$ cat config.mk
export PLATFORM = asap7
export DESIGN_NAME = dds_sweep_ctrl_flat
export DESIGN_NICKNAME = d
export VERILOG_FILES = /design/src/rtl/dds_sweep_ctrl_if.sv /design/src/rtl/dds_sweep_ctrl.sv /design/src/flat_wrapper.sv
export SDC_FILE = /design/constraint.sdc
export NUM_CORES = 1
export LEC_CHECK = 0
export BUFFER_PORTS_ARGS = -buffer_cell BUFx2_ASAP7_75t_R
export CORE_MARGIN = 1
export CORE_UTILIZATION = 60
export CORNER = BC
export DETAILED_ROUTE_END_ITERATION = 6
export PLACE_DENSITY_LB_ADDON = 0.3
export SLEW_MARGIN = 10
export SYNTH_ARGS = -nofsm -noshare
export SYNTH_HDL_FRONTEND = slang
export SYNTH_SLANG_ARGS = --single-unit
$ cat constraint.sdc
# times in ps, capacitances in fF
create_clock -name clk -period 660 [get_ports clk]
set_clock_uncertainty 10 [all_clocks]
set_input_delay 132 -clock clk [delete_from_list [all_inputs] [get_ports clk]]
set_output_delay 132 -clock clk [all_outputs]
set_load 1 [all_outputs]
$ cat src/rtl/dds_sweep_ctrl_if.sv
// Control/status bundle between a sweep master and dds_sweep_ctrl.
// The master modport drives the sweep request and config; the slave modport drives the DDS-facing outputs.
interface dds_sweep_ctrl_if #(
   parameter int M = 24,
   parameter int D = 16
);
   logic         start;
   logic         abort;
   logic         continuous;
   logic [M-1:0] f_start;
   logic [M-1:0] f_stop;
   logic [M-1:0] f_step;
   logic [D-1:0] dwell;
   logic [M-1:0] P;
   logic         ena_ac;
   logic         val_out;
   logic         step_tick;
   logic         busy;
   logic         done;

   modport master (
      output start, abort, continuous, f_start, f_stop, f_step, dwell,
      input  P, ena_ac, val_out, step_tick, busy, done
   );

   modport slave (
      input  start, abort, continuous, f_start, f_stop, f_step, dwell,
      output P, ena_ac, val_out, step_tick, busy, done
   );
endinterface

$ cat src/rtl/dds_sweep_ctrl.sv
// Chirp sequencer: steps the DDS phase increment from f_start toward f_stop, holding each value dwell+1 clocks.
// SWEEP_PINGPONG_EN: continuous sweeps reverse direction at the limit instead of reloading f_start.
module dds_sweep_ctrl #(
   parameter int M = 24,
   parameter int D = 16
) (
   input  logic             clk,
   input  logic             rst_n,
   dds_sweep_ctrl_if.slave  bus
);
   typedef enum logic [1:0] {S_IDLE, S_RUN, S_FIN} state_t;

   state_t       r_state;
   logic [M-1:0] r_p;
   logic [M-1:0] r_start;
   logic [M-1:0] r_stop;
   logic [M-1:0] r_step;
   logic [D-1:0] r_dwell;
   logic [D-1:0] r_cnt;
   logic         r_down;
   logic         r_cont;
   logic         r_ena;
   logic         r_val;
   logic         r_tick;
   logic         r_busy;
   logic         r_done;

   logic [M:0]   w_next;
   logic         w_end;

   // The extra MSB carries the overflow/borrow so a step past the numeric range ends the sweep
   always_comb begin
      w_next = r_down ? ({1'b0, r_p} - {1'b0, r_step}) : ({1'b0, r_p} + {1'b0, r_step});
      if (r_step == '0)
         w_end = 1'b0;
      else if (r_down)
         w_end = w_next[M] | (w_next[M-1:0] < r_stop);
      else
         w_end = w_next[M] | (w_next[M-1:0] > r_stop);
   end

   always_ff @(posedge clk or negedge rst_n) begin
      if (!rst_n) begin
         r_state <= S_IDLE;
         r_p     <= '0;
         r_start <= '0;
         r_stop  <= '0;
         r_step  <= '0;
         r_dwell <= '0;
         r_cnt   <= '0;
         r_down  <= 1'b0;
         r_cont  <= 1'b0;
         r_ena   <= 1'b0;
         r_val   <= 1'b0;
         r_tick  <= 1'b0;
         r_busy  <= 1'b0;
         r_done  <= 1'b0;
      end else begin
         r_tick <= 1'b0;
         r_done <= 1'b0;
         if (bus.abort) begin
            r_state <= S_IDLE;
            r_p     <= '0;
            r_ena   <= 1'b0;
            r_val   <= 1'b0;
            r_busy  <= 1'b0;
         end else begin
            case (r_state)
               S_IDLE: begin
                  if (bus.start) begin
                     r_start <= bus.f_start;
                     r_stop  <= bus.f_stop;
                     r_step  <= bus.f_step;
                     r_dwell <= bus.dwell;
                     r_cont  <= bus.continuous;
                     r_down  <= (bus.f_stop < bus.f_start);
                     r_p     <= bus.f_start;
                     r_cnt   <= bus.dwell;
                     r_ena   <= 1'b1;
                     r_val   <= 1'b1;
                     r_busy  <= 1'b1;
                     r_tick  <= 1'b1;
                     r_state <= S_RUN;
                  end
               end
               S_RUN: begin
                  if (r_cnt != '0) begin
                     r_cnt <= r_cnt - 1'b1;
                  end else if (!w_end) begin
                     r_p    <= w_next[M-1:0];
                     r_cnt  <= r_dwell;
                     r_tick <= 1'b1;
                  end else if (r_cont) begin
`ifdef SWEEP_PINGPONG_EN
                     // P stays on the last value; the swapped limits drive the return leg
                     r_down  <= ~r_down;
                     r_start <= r_stop;
                     r_stop  <= r_start;
`else
                     r_p     <= r_start;
`endif
                     r_cnt  <= r_dwell;
                     r_tick <= 1'b1;
                  end else begin
                     r_p     <= '0;
                     r_ena   <= 1'b0;
                     r_val   <= 1'b0;
                     r_busy  <= 1'b0;
                     r_done  <= 1'b1;
                     r_state <= S_FIN;
                  end
               end
               S_FIN:   r_state <= S_IDLE;
               default: r_state <= S_IDLE;
            endcase
         end
      end
   end

   assign bus.P         = r_p;
   assign bus.ena_ac    = r_ena;
   assign bus.val_out   = r_val;
   assign bus.step_tick = r_tick;
   assign bus.busy      = r_busy;
   assign bus.done      = r_done;
endmodule

$ cat src/flat_wrapper.sv
// flat-port wrapper written by rule: the top's interface ports become plain ports
module dds_sweep_ctrl_flat 
#(
   parameter int M = 24,
   parameter int D = 16
)
  (clk, rst_n, bus_start, bus_abort, bus_continuous, bus_f_start, bus_f_stop, bus_f_step, bus_dwell, bus_P, bus_ena_ac, bus_val_out, bus_step_tick, bus_busy, bus_done);
  dds_sweep_ctrl_if #(.M(M), .D(D)) bus_i ();
  input  logic clk;
  input  logic rst_n;
  input wire logic [$bits(bus_i.start)-1:0] bus_start;
  input wire logic [$bits(bus_i.abort)-1:0] bus_abort;
  input wire logic [$bits(bus_i.continuous)-1:0] bus_continuous;
  input wire logic [$bits(bus_i.f_start)-1:0] bus_f_start;
  input wire logic [$bits(bus_i.f_stop)-1:0] bus_f_stop;
  input wire logic [$bits(bus_i.f_step)-1:0] bus_f_step;
  input wire logic [$bits(bus_i.dwell)-1:0] bus_dwell;
  output wire logic [$bits(bus_i.P)-1:0] bus_P;
  output wire logic [$bits(bus_i.ena_ac)-1:0] bus_ena_ac;
  output wire logic [$bits(bus_i.val_out)-1:0] bus_val_out;
  output wire logic [$bits(bus_i.step_tick)-1:0] bus_step_tick;
  output wire logic [$bits(bus_i.busy)-1:0] bus_busy;
  output wire logic [$bits(bus_i.done)-1:0] bus_done;
  assign bus_i.start = bus_start;
  assign bus_i.abort = bus_abort;
  assign bus_i.continuous = bus_continuous;
  assign bus_i.f_start = bus_f_start;
  assign bus_i.f_stop = bus_f_stop;
  assign bus_i.f_step = bus_f_step;
  assign bus_i.dwell = bus_dwell;
  assign bus_P = bus_i.P;
  assign bus_ena_ac = bus_i.ena_ac;
  assign bus_val_out = bus_i.val_out;
  assign bus_step_tick = bus_i.step_tick;
  assign bus_busy = bus_i.busy;
  assign bus_done = bus_i.done;
  dds_sweep_ctrl #(.M(M), .D(D)) u_core (.clk(clk), .rst_n(rst_n), .bus(bus_i));
endmodule
==> run summary, run 1 <==
Setup Buffers After CTS -> 0
Worst skew pair latency -> 65 ps
Crit path launch type -> register
Reg2reg path depth -> 18
Fin. max-slew vios -> 0
Mapped Area -> 155.8 um^2
Slew margin rel. -> 32.28%
Tmin final -> 632.2 ps
Syn Area/Cell -> 0.1380 um^2
Warnings from Yosys -> 1
Placer Congestion -> 0.6317
Maxcap violations -> 0
CP endpoint kind -> register
Flops & latches, synth -> 135
First-pass GRT wire length -> 5354 um
DRC -> 0
CTS tree -> done
Die area -> 328.1 um^2
Slew @ Worst Pin -> 216.7 ps
Final setup TNS -> 0 ps
Routed WL per cell -> 2.292 um
DP HPWL -> 2532 um
Combinational group share of total power -> 55.5%
Resize count post-CTS -> 0
FMAX -> 1582 MHz
Most frequent cells in the layout -> AO21x1, DFFASRHQNx1, TIEHIx1
LEAKAGE -> 95.06 nW
Root buffer cell -> BUFx4
Fin area -> 177.0 um^2
Final period util -> 95.78%
Worst Path Buf+Inv -> 1
Core Rows -> 59
Routed Antenna Nets -> 0
R2r endpoint -> u_core.bus.P[18]
Crit path from -> u_core.r_step[3]
# diodes -> 0
Layout area overhead -> 13.63%
CP arrival -> 670 ps
I/O Buffers -> 121
CTS Hold Bufs -> 0
Clock power share -> 20.1%
Dpl cell area -> 170.0 um^2
Unrepaired setup endpoints after global routing -> false
Net Sw Frac -> 41.56%
Int Pwr -> 0.9567 mW
Critical Path Max Stage Delay -> 65 ps
Vias per cell -> 7.876
CP max-delay cell -> AND4x1
Via count of the routed design -> 11727
Status -> completed
Largest net degree at the start of global routing -> 88
Stages on worst setup path -> 18
Final core occ -> 69.30%
WP data required -> 698 ps
Min-delay src -> u_core.r_cnt[3]
Drt pass-1 iters -> 4
Grt total ovfl -> 0
FF-to-FF Start -> u_core.r_step[3]
Setup-failing EPs final -> 0
# fillers -> 1358
P_sw -> 0.6804 mW
Power Dens Cells -> 9247 nW/um^2
Clock transition at path regs -> 13 ps
Final Routed Wirelength -> 3413 um
Wire length on M2 -> 1155 um
Synth Flop Type -> DFFASRHQNx1
Critical path's top delay family -> simple AND/OR/NAND/NOR gates
Nets -> 1452
Count of different cell masters after synthesis -> 49
Die height -> 18.11 um
Vias in the first global route -> 10738
Ports -> 122
Min-Delay Path Class -> register to register
Leading cell type in the layout, fill and taps excluded -> AO21x1
Core box area -> 255.5 um^2
Max VDD drop -> 3.883 mV
Endpoints failing hold -> 0
M4 routed WL -> 418 um
Clock tree sinks -> 135
TritonCTS Buffers -> 17
Seq pwr share -> 24.3%
Die Width -> 18.11 um
Initial Util -> 60.98%
Initial DRC count -> 314
Critical path class -> register to register
Worst-path maximum fanout -> 15
Sequential area share after synthesis -> 32.85%
Asr flop ratio synth -> 100.0%
Longest Clk Path Bufs -> 2
Cells after Synth -> 1129
M3 WL -> 1745 um
CP Cell Sequence -> AND4x1, NAND2x1, OA22x2, OR4x1, OR3x1, OR5x1, OA21x2, OA221x2, AO22x1, OA211x2, AND4x2, OA211x2, OR4x1, AO21x2, OR3x1, BUFx3, OAI22x1, AO221x2
Reg2reg setup slack -> 28 ps
H-Tree Depth -> 4
Worst setup path endpoint -> u_core.bus.P[18]
Total track usage -> 12.64%
Layout cell share with drive strength beyond 1 -> 35.16%
-- area by class of cell --
type	count	area, um^2	share of cell area, %
multi-input cells	826	94.35	53.29
flip-flops and latches	135	51.18	28.91
repair buffers	140	11.26	6.358
tie cells	135	5.905	3.335
inverters	103	4.520	2.553
clock buffers	18	3.601	2.034
well taps	118	3.441	1.944
clock inverters	14	2.799	1.581
-- metrics by stage --
step                      hold slack (ps)  instances  power (mW)  setup slack, ps
after floorplan                     26.96       1263       1.215            108.3
after global placement              27.75       1455       1.294            49.09
after detailed placement            29.44       1455       1.301            42.47
after CTS                           29.63       1487       1.631            34.98
after global routing                30.05       1489       1.685            21.56
final                               29.59       1489       1.637            27.82
-- worst min-delay path by stage --
stage	cells past startpoint	slack, ps	endpoint
after floorplan	1	27	u_core.r_cnt[3]
after global placement	1	28	u_core.r_cnt[3]
after detailed placement	1	29	u_core.r_cnt[3]
after CTS	1	30	u_core.r_cnt[3]
after global routing	1	30	u_core.r_cnt[3]
final	1	30	u_core.r_cnt[3]
-- sequential cells by signal, indices dropped and copies added, names as in the netlist --
name                  flops
u_core.r_step            24
u_core.r_dwell           16
u_core.bus.ena_ac         1
u_core.bus.step_tick      1
u_core.r_cont             1
u_core.r_state            2
u_core.r_down             1
u_core.bus.P             24
u_core.r_cnt             16
u_core.r_start           24
u_core.r_stop            24
u_core.bus.done           1
-- synth_stat cells (7+ instances only) --
library cell | instances | area [um^2]
AO21x1 | 136 | 11.90
OAI22x1 | 31 | 4.520
XOR2x2 | 28 | 4.491
AOI22x1 | 17 | 2.479
AND5x1 | 9 | 1.050
NAND3x1 | 7 | 1.123
OA211x2 | 30 | 3.499
AOI211x1 | 7 | 1.225
OR3x1 | 21 | 1.837
AND2x2 | 54 | 4.724
INVx1 | 102 | 4.461
AO22x1 | 10 | 1.312
OAI21x1 | 17 | 1.983
BUFx2 | 51 | 3.718
NAND2x1 | 44 | 3.849
AND4x1 | 19 | 1.939
OR2x2 | 26 | 2.274
AO221x1 | 14 | 2.041
OA21x2 | 23 | 2.347
AND3x1 | 32 | 2.799
NOR3x1 | 10 | 1.604
DFFASRHQNx1 | 135 | 51.18
AO221x2 | 20 | 3.208
AO31x2 | 8 | 1.866
AOI21x1 | 16 | 1.866
NOR2x1 | 110 | 9.623
XNOR2x2 | 63 | 10.10
MAJx2 | 38 | 4.986
OR4x1 | 8 | 0.8165
-- cells by family after synthesis --
| logic type | count (synthesis) | share of synthesized area [%] |
|---|---|---|
| flip-flops | 135 | 32.85 |
| other | 1 | 0.02807 |
| buffers and inverters | 167 | 6.579 |
| AO/OA/AOI/OAI | 351 | 27.09 |
| XOR/XNOR | 92 | 9.480 |
| AND/OR/NAND/NOR | 344 | 20.64 |
| adder cells (fa/ha/maj) | 39 | 3.331 |
-- metal layers --
layer | part of all wire [%] | global-route usage [%]
M7 | 0 | 0
M6 | 0.15 | 0
M5 | 2.6 | 2.491
M4 | 12 | 2.830
M3 | 51 | 26.81
M2 | 34 | 29.44
-- power by group through the flow --
stage	registers, mW	clock network [mW]	logic [mW]
5_1_grt	0.402	0.342	0.941
4_1_cts	0.398	0.331	0.902
2_1_floorplan	0.383	0	0.832
3_5_place_dp	0.403	0	0.897
3_3_place_gp	0.403	0	0.891
6_report	0.398	0.329	0.909
(Power assumes the default switching activity.)
==> inputs of run 2 (changes only) <==
--- a/config.mk
+++ b/config.mk
@@ -6,6 +6,7 @@
 export NUM_CORES = 1
 export LEC_CHECK = 0
 export BUFFER_PORTS_ARGS = -buffer_cell BUFx2_ASAP7_75t_R
+export CAP_MARGIN = 25
 export CORE_MARGIN = 1
 export CORE_UTILIZATION = 60
 export CORNER = BC
==> constraint.sdc (replaced) <==
# times in ps, capacitances in fF
create_clock -name clk -period 760 [get_ports clk]
set_clock_uncertainty 10 [all_clocks]
set_input_delay 152 -clock clk [delete_from_list [all_inputs] [get_ports clk]]
set_output_delay 152 -clock clk [all_outputs]
set_load 1 [all_outputs]
==> run summary, run 2 (synthesis results as in run 1) <==
Fin. max-slew vios -> 0
Core Rows -> 59
CP endpoint kind -> register
Initial DRC count -> 332
Unrepaired setup endpoints after global routing -> false
Placer Congestion -> 0.6107
Total track usage -> 12.59%
Resize count post-CTS -> 0
Worst slack at placement -> 95.19 ps
I/O Buffers -> 121
LEAKAGE -> 93.76 nW
Hold slack -> 28.78 ps
Routed WL per cell -> 2.323 um
M3 WL -> 1776 um
Fin area -> 176.2 um^2
Grt total ovfl -> 0
P_sw -> 0.5919 mW
Min-Delay Path Class -> register to register
Setup Buffers After CTS -> 0
Seq pwr share -> 24.7%
Root buffer cell -> BUFx4
Die height -> 18.11 um
Die area -> 328.1 um^2
Slack of the critical path -> 77.14 ps
Initial Util -> 60.98%
Critical Path Max Stage Delay -> 77 ps
Routed Antenna Nets -> 0
Ports -> 122
FF-to-FF Start -> u_core.r_step[1]
Crit path from -> u_core.r_step[1]
Core box area -> 255.5 um^2
H-Tree Depth -> 4
Drt pass-1 iters -> 4
CP Cell Sequence -> AND4x1, NAND2x1, OA22x2, OR4x1, OR3x1, OR5x1, OA21x2, OA221x2, AO22x1, OA211x2, AND4x2, OA211x2, OR4x1, AO21x2, OR3x1, BUFx3, OAI22x1, AO221x2
Most frequent cells in the layout -> AO21x1, DFFASRHQNx1, TIEHIx1
Leading cell type in the layout, fill and taps excluded -> AO21x1
Final setup TNS -> 0 ps
R2r endpoint -> u_core.bus.P[8]
Layout area overhead -> 13.10%
WP data required -> 800 ps
Net Sw Frac -> 41.73%
First-pass GRT wire length -> 5345 um
Slew @ Worst Pin -> 224.4 ps
Dpl cell area -> 168.8 um^2
Combinational group share of total power -> 55.1%
Worst setup path endpoint -> u_core.bus.P[8]
Worst-path maximum fanout -> 17
M4 routed WL -> 403 um
Reg2reg setup slack -> 77 ps
Critical path class -> register to register
Slew margin rel. -> 29.86%
# diodes -> 0
Clock transition at path regs -> 14 ps
CTS Hold Bufs -> 0
Endpoints failing hold -> 0
Clock tree sinks -> 135
DP HPWL -> 2487 um
Clock power share -> 20.2%
Final core occ -> 68.97%
TritonCTS Buffers -> 17
Int Pwr -> 0.8264 mW
Longest Clk Path Bufs -> 2
Final Routed Wirelength -> 3434 um
Via count of the routed design -> 11733
CP max-delay cell -> AND4x1
Die Width -> 18.11 um
DRC -> 0
Setup-failing EPs final -> 0
CP arrival -> 723 ps
Final period util -> 89.85%
Status -> completed
FMAX -> 1464 MHz
Max Used Layer -> M6
Wire length on M2 -> 1166 um
Tmin final -> 682.9 ps
CTS tree -> done
Nets -> 1441
Worst skew pair latency -> 68 ps
Vias in the first global route -> 10679
Layout cell share with drive strength beyond 1 -> 34.63%
Reg2reg path depth -> 18
Vias per cell -> 7.938
Max VDD drop -> 3.395 mV
Crit path launch type -> register
Maxcap violations -> 0
Largest net degree at the start of global routing -> 136
Power Dens Cells -> 8049 nW/um^2
run 2: cell count changes in the layout (fill, tap and decap cells not counted), sizes merged:
cell,before,now
INV,111,109
CKINVDC,6,8
BUF,158,147
run 2: worst max-delay path: cells and delay by family (launching register included):
kind	cells	cell delay, ps
and+or+nand+nor	8	312
DFF	1	69
AOI/OAI and AO/OA	9	215
buffers and inverters	1	40
run 2: through the flow:
step                std cells  total power [mW]
finish                   1478             1.418
global route             1478             1.454
CTS                      1475             1.409
detailed placement       1443             1.122
global placement         1443             1.115
floorplan                1263             1.055
run 2: layout make-up:
cell class | instances | area, um^2
clock buffers | 18 | 3.601
clock inverters | 14 | 3.222
fillers | 1348 | 79.27
inverters | 103 | 4.520
multi-input cells | 826 | 94.35
flip-flops and latches | 135 | 51.18
well taps | 118 | 3.441
tie cells | 135 | 5.905
repair buffers | 129 | 10.00
run 2: power by group through the flow:
stage,Clock (mW),Sequential [mW],Combinational [mW]
after floorplan,0,0.333,0.722
after global placement,0,0.354,0.761
after detailed placement,0,0.354,0.767
after CTS,0.287,0.350,0.772
after global routing,0.295,0.354,0.805
final,0.286,0.351,0.781
run 2: worst min path at each step:
stage	startpoint	end	slack [ps]	cells after the start
finish	u_core.r_cnt[3]	u_core.r_cnt[3]	29	1
global route	u_core.r_cnt[3]	u_core.r_cnt[3]	30	1
CTS	u_core.r_cnt[3]	u_core.r_cnt[3]	29	1
detailed placement	u_core.r_cnt[3]	u_core.r_cnt[3]	29	1
global placement	u_core.r_cnt[3]	u_core.r_cnt[3]	28	1
floorplan	u_core.r_cnt[3]	u_core.r_cnt[3]	27	1
run 2: per-layer routing:
layer | vias up | GRT usage, %
M7 | - | 0
M2 | 6458 | 29.31
M1 | 4276 | -
M4 | 98 | 2.939
M6 | 0 | 0
M5 | 2 | 2.416
M3 | 899 | 26.68
==> inputs of run 3 (changes only) <==
--- a/config.mk
+++ b/config.mk
@@ -7,8 +7,10 @@
 export LEC_CHECK = 0
 export BUFFER_PORTS_ARGS = -buffer_cell BUFx2_ASAP7_75t_R
 export CAP_MARGIN = 25
+export CELL_PAD_IN_SITES_DETAIL_PLACEMENT = 0
+export CELL_PAD_IN_SITES_GLOBAL_PLACEMENT = 2
 export CORE_MARGIN = 1
-export CORE_UTILIZATION = 60
+export CORE_UTILIZATION = 44
 export CORNER = BC
 export DETAILED_ROUTE_END_ITERATION = 6
 export PLACE_DENSITY_LB_ADDON = 0.3
==> run summary, run 3 (synthesis results as in run 1) <==
Seq pwr share -> 24.8%
Most frequent cells in the layout -> AO21x1, DFFASRHQNx1, TIEHIx1
Routed Antenna Nets -> 0
First-pass GRT wire length -> 5592 um
Layout area overhead -> 12.69%
# fillers -> 1891
Status -> completed
Placer Congestion -> 0.5892
Clock transition at path regs -> 13 ps
Final period util -> 85.71%
Slew @ Worst Pin -> 229.9 ps
CP endpoint kind -> register
# diodes -> 0
Core Rows -> 69
Layout cell share with drive strength beyond 1 -> 34.63%
Root buffer cell -> BUFx4
Total power -> 1.416 mW
Setup-failing EPs final -> 0
DRC -> 0
Critical path class -> register to register
DP HPWL -> 2736 um
Maxcap violations -> 0
Sequential cell area -> 51.18 um^2
FF-to-FF Start -> u_core.r_step[1]
Cell repeated most along the worst path -> OA211x2
Clock power share -> 19.9%
Wire length on M2 -> 1482 um
Min-Delay Path Class -> register to register
Crit path launch type -> register
Resize count post-CTS -> 0
Routed WL per cell -> 2.439 um
CTS Hold Bufs -> 0
Nets -> 1441
Clock tree sinks -> 135
Net Sw Frac -> 40.81%
Critical Path Max Stage Delay -> 75 ps
P_sw -> 0.5778 mW
Setup Buffers After CTS -> 0
Longest Clk Path Bufs -> 2
Initial Util -> 44.63%
CP arrival -> 698 ps
Reg2reg path depth -> 17
Core box area -> 349.1 um^2
Reg2reg setup slack -> 109 ps
Ports -> 122
Leading cell type in the layout, fill and taps excluded -> AO21x1
FMAX -> 1535 MHz
Worst setup path endpoint -> u_core.bus.P[13]
Worst skew pair latency -> 65 ps
Endpoints failing hold -> 0
CTS tree -> done
Initial DRC count -> 253
Power Dens Cells -> 8063 nW/um^2
Grt total ovfl -> 0
Worst-path maximum fanout -> 27
CP max-delay cell -> AND4x1
Crit path from -> u_core.r_step[1]
Die height -> 20.82 um
M3 WL -> 1780 um
Vias per cell -> 7.672
I/O Buffers -> 121
Final Routed Wirelength -> 3653 um
M4 routed WL -> 302 um
Drt pass-1 iters -> 4
LEAKAGE -> 93.88 nW
Largest net degree at the start of global routing -> 91
Total track usage -> 10.28%
Combinational group share of total power -> 55.3%
Vias in the first global route -> 10344
Slew margin rel. -> 28.16%
Int Pwr -> 0.8377 mW
Via count of the routed design -> 11493
Die Width -> 20.82 um
Tmin final -> 651.4 ps
R2r endpoint -> u_core.bus.P[13]
Die area -> 433.3 um^2
WP data required -> 807 ps
H-Tree Depth -> 4
CP Cell Sequence -> AND4x1, AOI211x1, OR3x1, AND2x2, OR2x2, OR3x1, OA211x2, OR4x1, AO22x1, OA211x2, AND4x2, OA211x2, OR4x1, AO21x2, NOR2x2, OAI22x1, AO221x2
Area of the multi-input gates -> 94.35 um^2
Max VDD drop -> 2.438 mV
Fin. max-slew vios -> 0
TritonCTS Buffers -> 17
Final setup TNS -> 0 ps
Unrepaired setup endpoints after global routing -> false
## run 3: changes by cell type in the layout (fill, tap and decap cells not counted), moves of 2 or more
cell          change
INVx4             +2
BUFx6f            -2
CKINVDCx6p67      -5
INVx5             +2
## run 3: per-layer routing
| layer | vias up | share of wire (%) | GRT usage [%] |
|---|---|---|---|
| M7 | - | 0 | 0 |
| M6 | 0 | 0 | 0 |
| M5 | 0 | 2.4 | 2.043 |
| M4 | 103 | 8.3 | 2.914 |
| M3 | 618 | 49 | 20.34 |
| M2 | 6494 | 41 | 24.90 |
| M1 | 4278 | - | - |
## run 3: stage by stage
stage / hold slack (ps) / util, % / area [um^2] / std cells / worst slack [ps]
2_1_floorplan: 26.96 / - / 161.7 / 1263 / 208.3
3_3_place_gp: 28.94 / 48.54 / 169.4 / 1464 / 129.1
3_5_place_dp: 28.82 / 48.62 / 169.7 / 1465 / 122.9
4_1_cts: 29.24 / 50.20 / 175.3 / 1497 / 117.3
5_1_grt: 30.33 / 50.29 / 175.6 / 1498 / 93.21
6_report: 29.39 / 50.29 / 175.6 / 1498 / 108.6
## run 3: cell type report
class	instances	share of cell area (%)
Timing Repair Buffer	129	5.730
Tie cell	135	3.363
Clock inverter	11	0.8304
Clock buffer	21	2.325
Tap cell	138	2.292
Inverter	103	2.574
Sequential cell	135	29.15
Multi-Input combinational cell	826	53.74
## run 3: worst min path at each step
| stage | from | endpoint | slack, ps | depth (start not counted) |
|---|---|---|---|---|
| global route | u_core.r_cnt[3] | u_core.r_cnt[3] | 30 | 1 |
| detailed placement | u_core.r_cnt[3] | u_core.r_cnt[3] | 29 | 1 |
| CTS | u_core.r_cnt[3] | u_core.r_cnt[3] | 29 | 1 |
| global placement | u_core.r_cnt[3] | u_core.r_cnt[3] | 29 | 1 |
| finish | u_core.r_cnt[3] | u_core.r_cnt[3] | 29 | 1 |
| floorplan | u_core.r_cnt[3] | u_core.r_cnt[3] | 27 | 1 |
## run 3: worst max-delay path: cells and delay by family, from the launching register on
family | cells | cell delay [ps]
AO/OA/AOI/OAI | 8 | 229
flip-flops | 1 | 69
AND/OR/NAND/NOR | 9 | 312
## run 3: power by group through the flow
stage	combinational, mW	sequential, mW	clock (mW)
6_report	0.782	0.351	0.282
5_1_grt	0.812	0.355	0.296
4_1_cts	0.780	0.351	0.286
3_5_place_dp	0.778	0.355	0
3_3_place_gp	0.775	0.355	0
2_1_floorplan	0.722	0.333	0
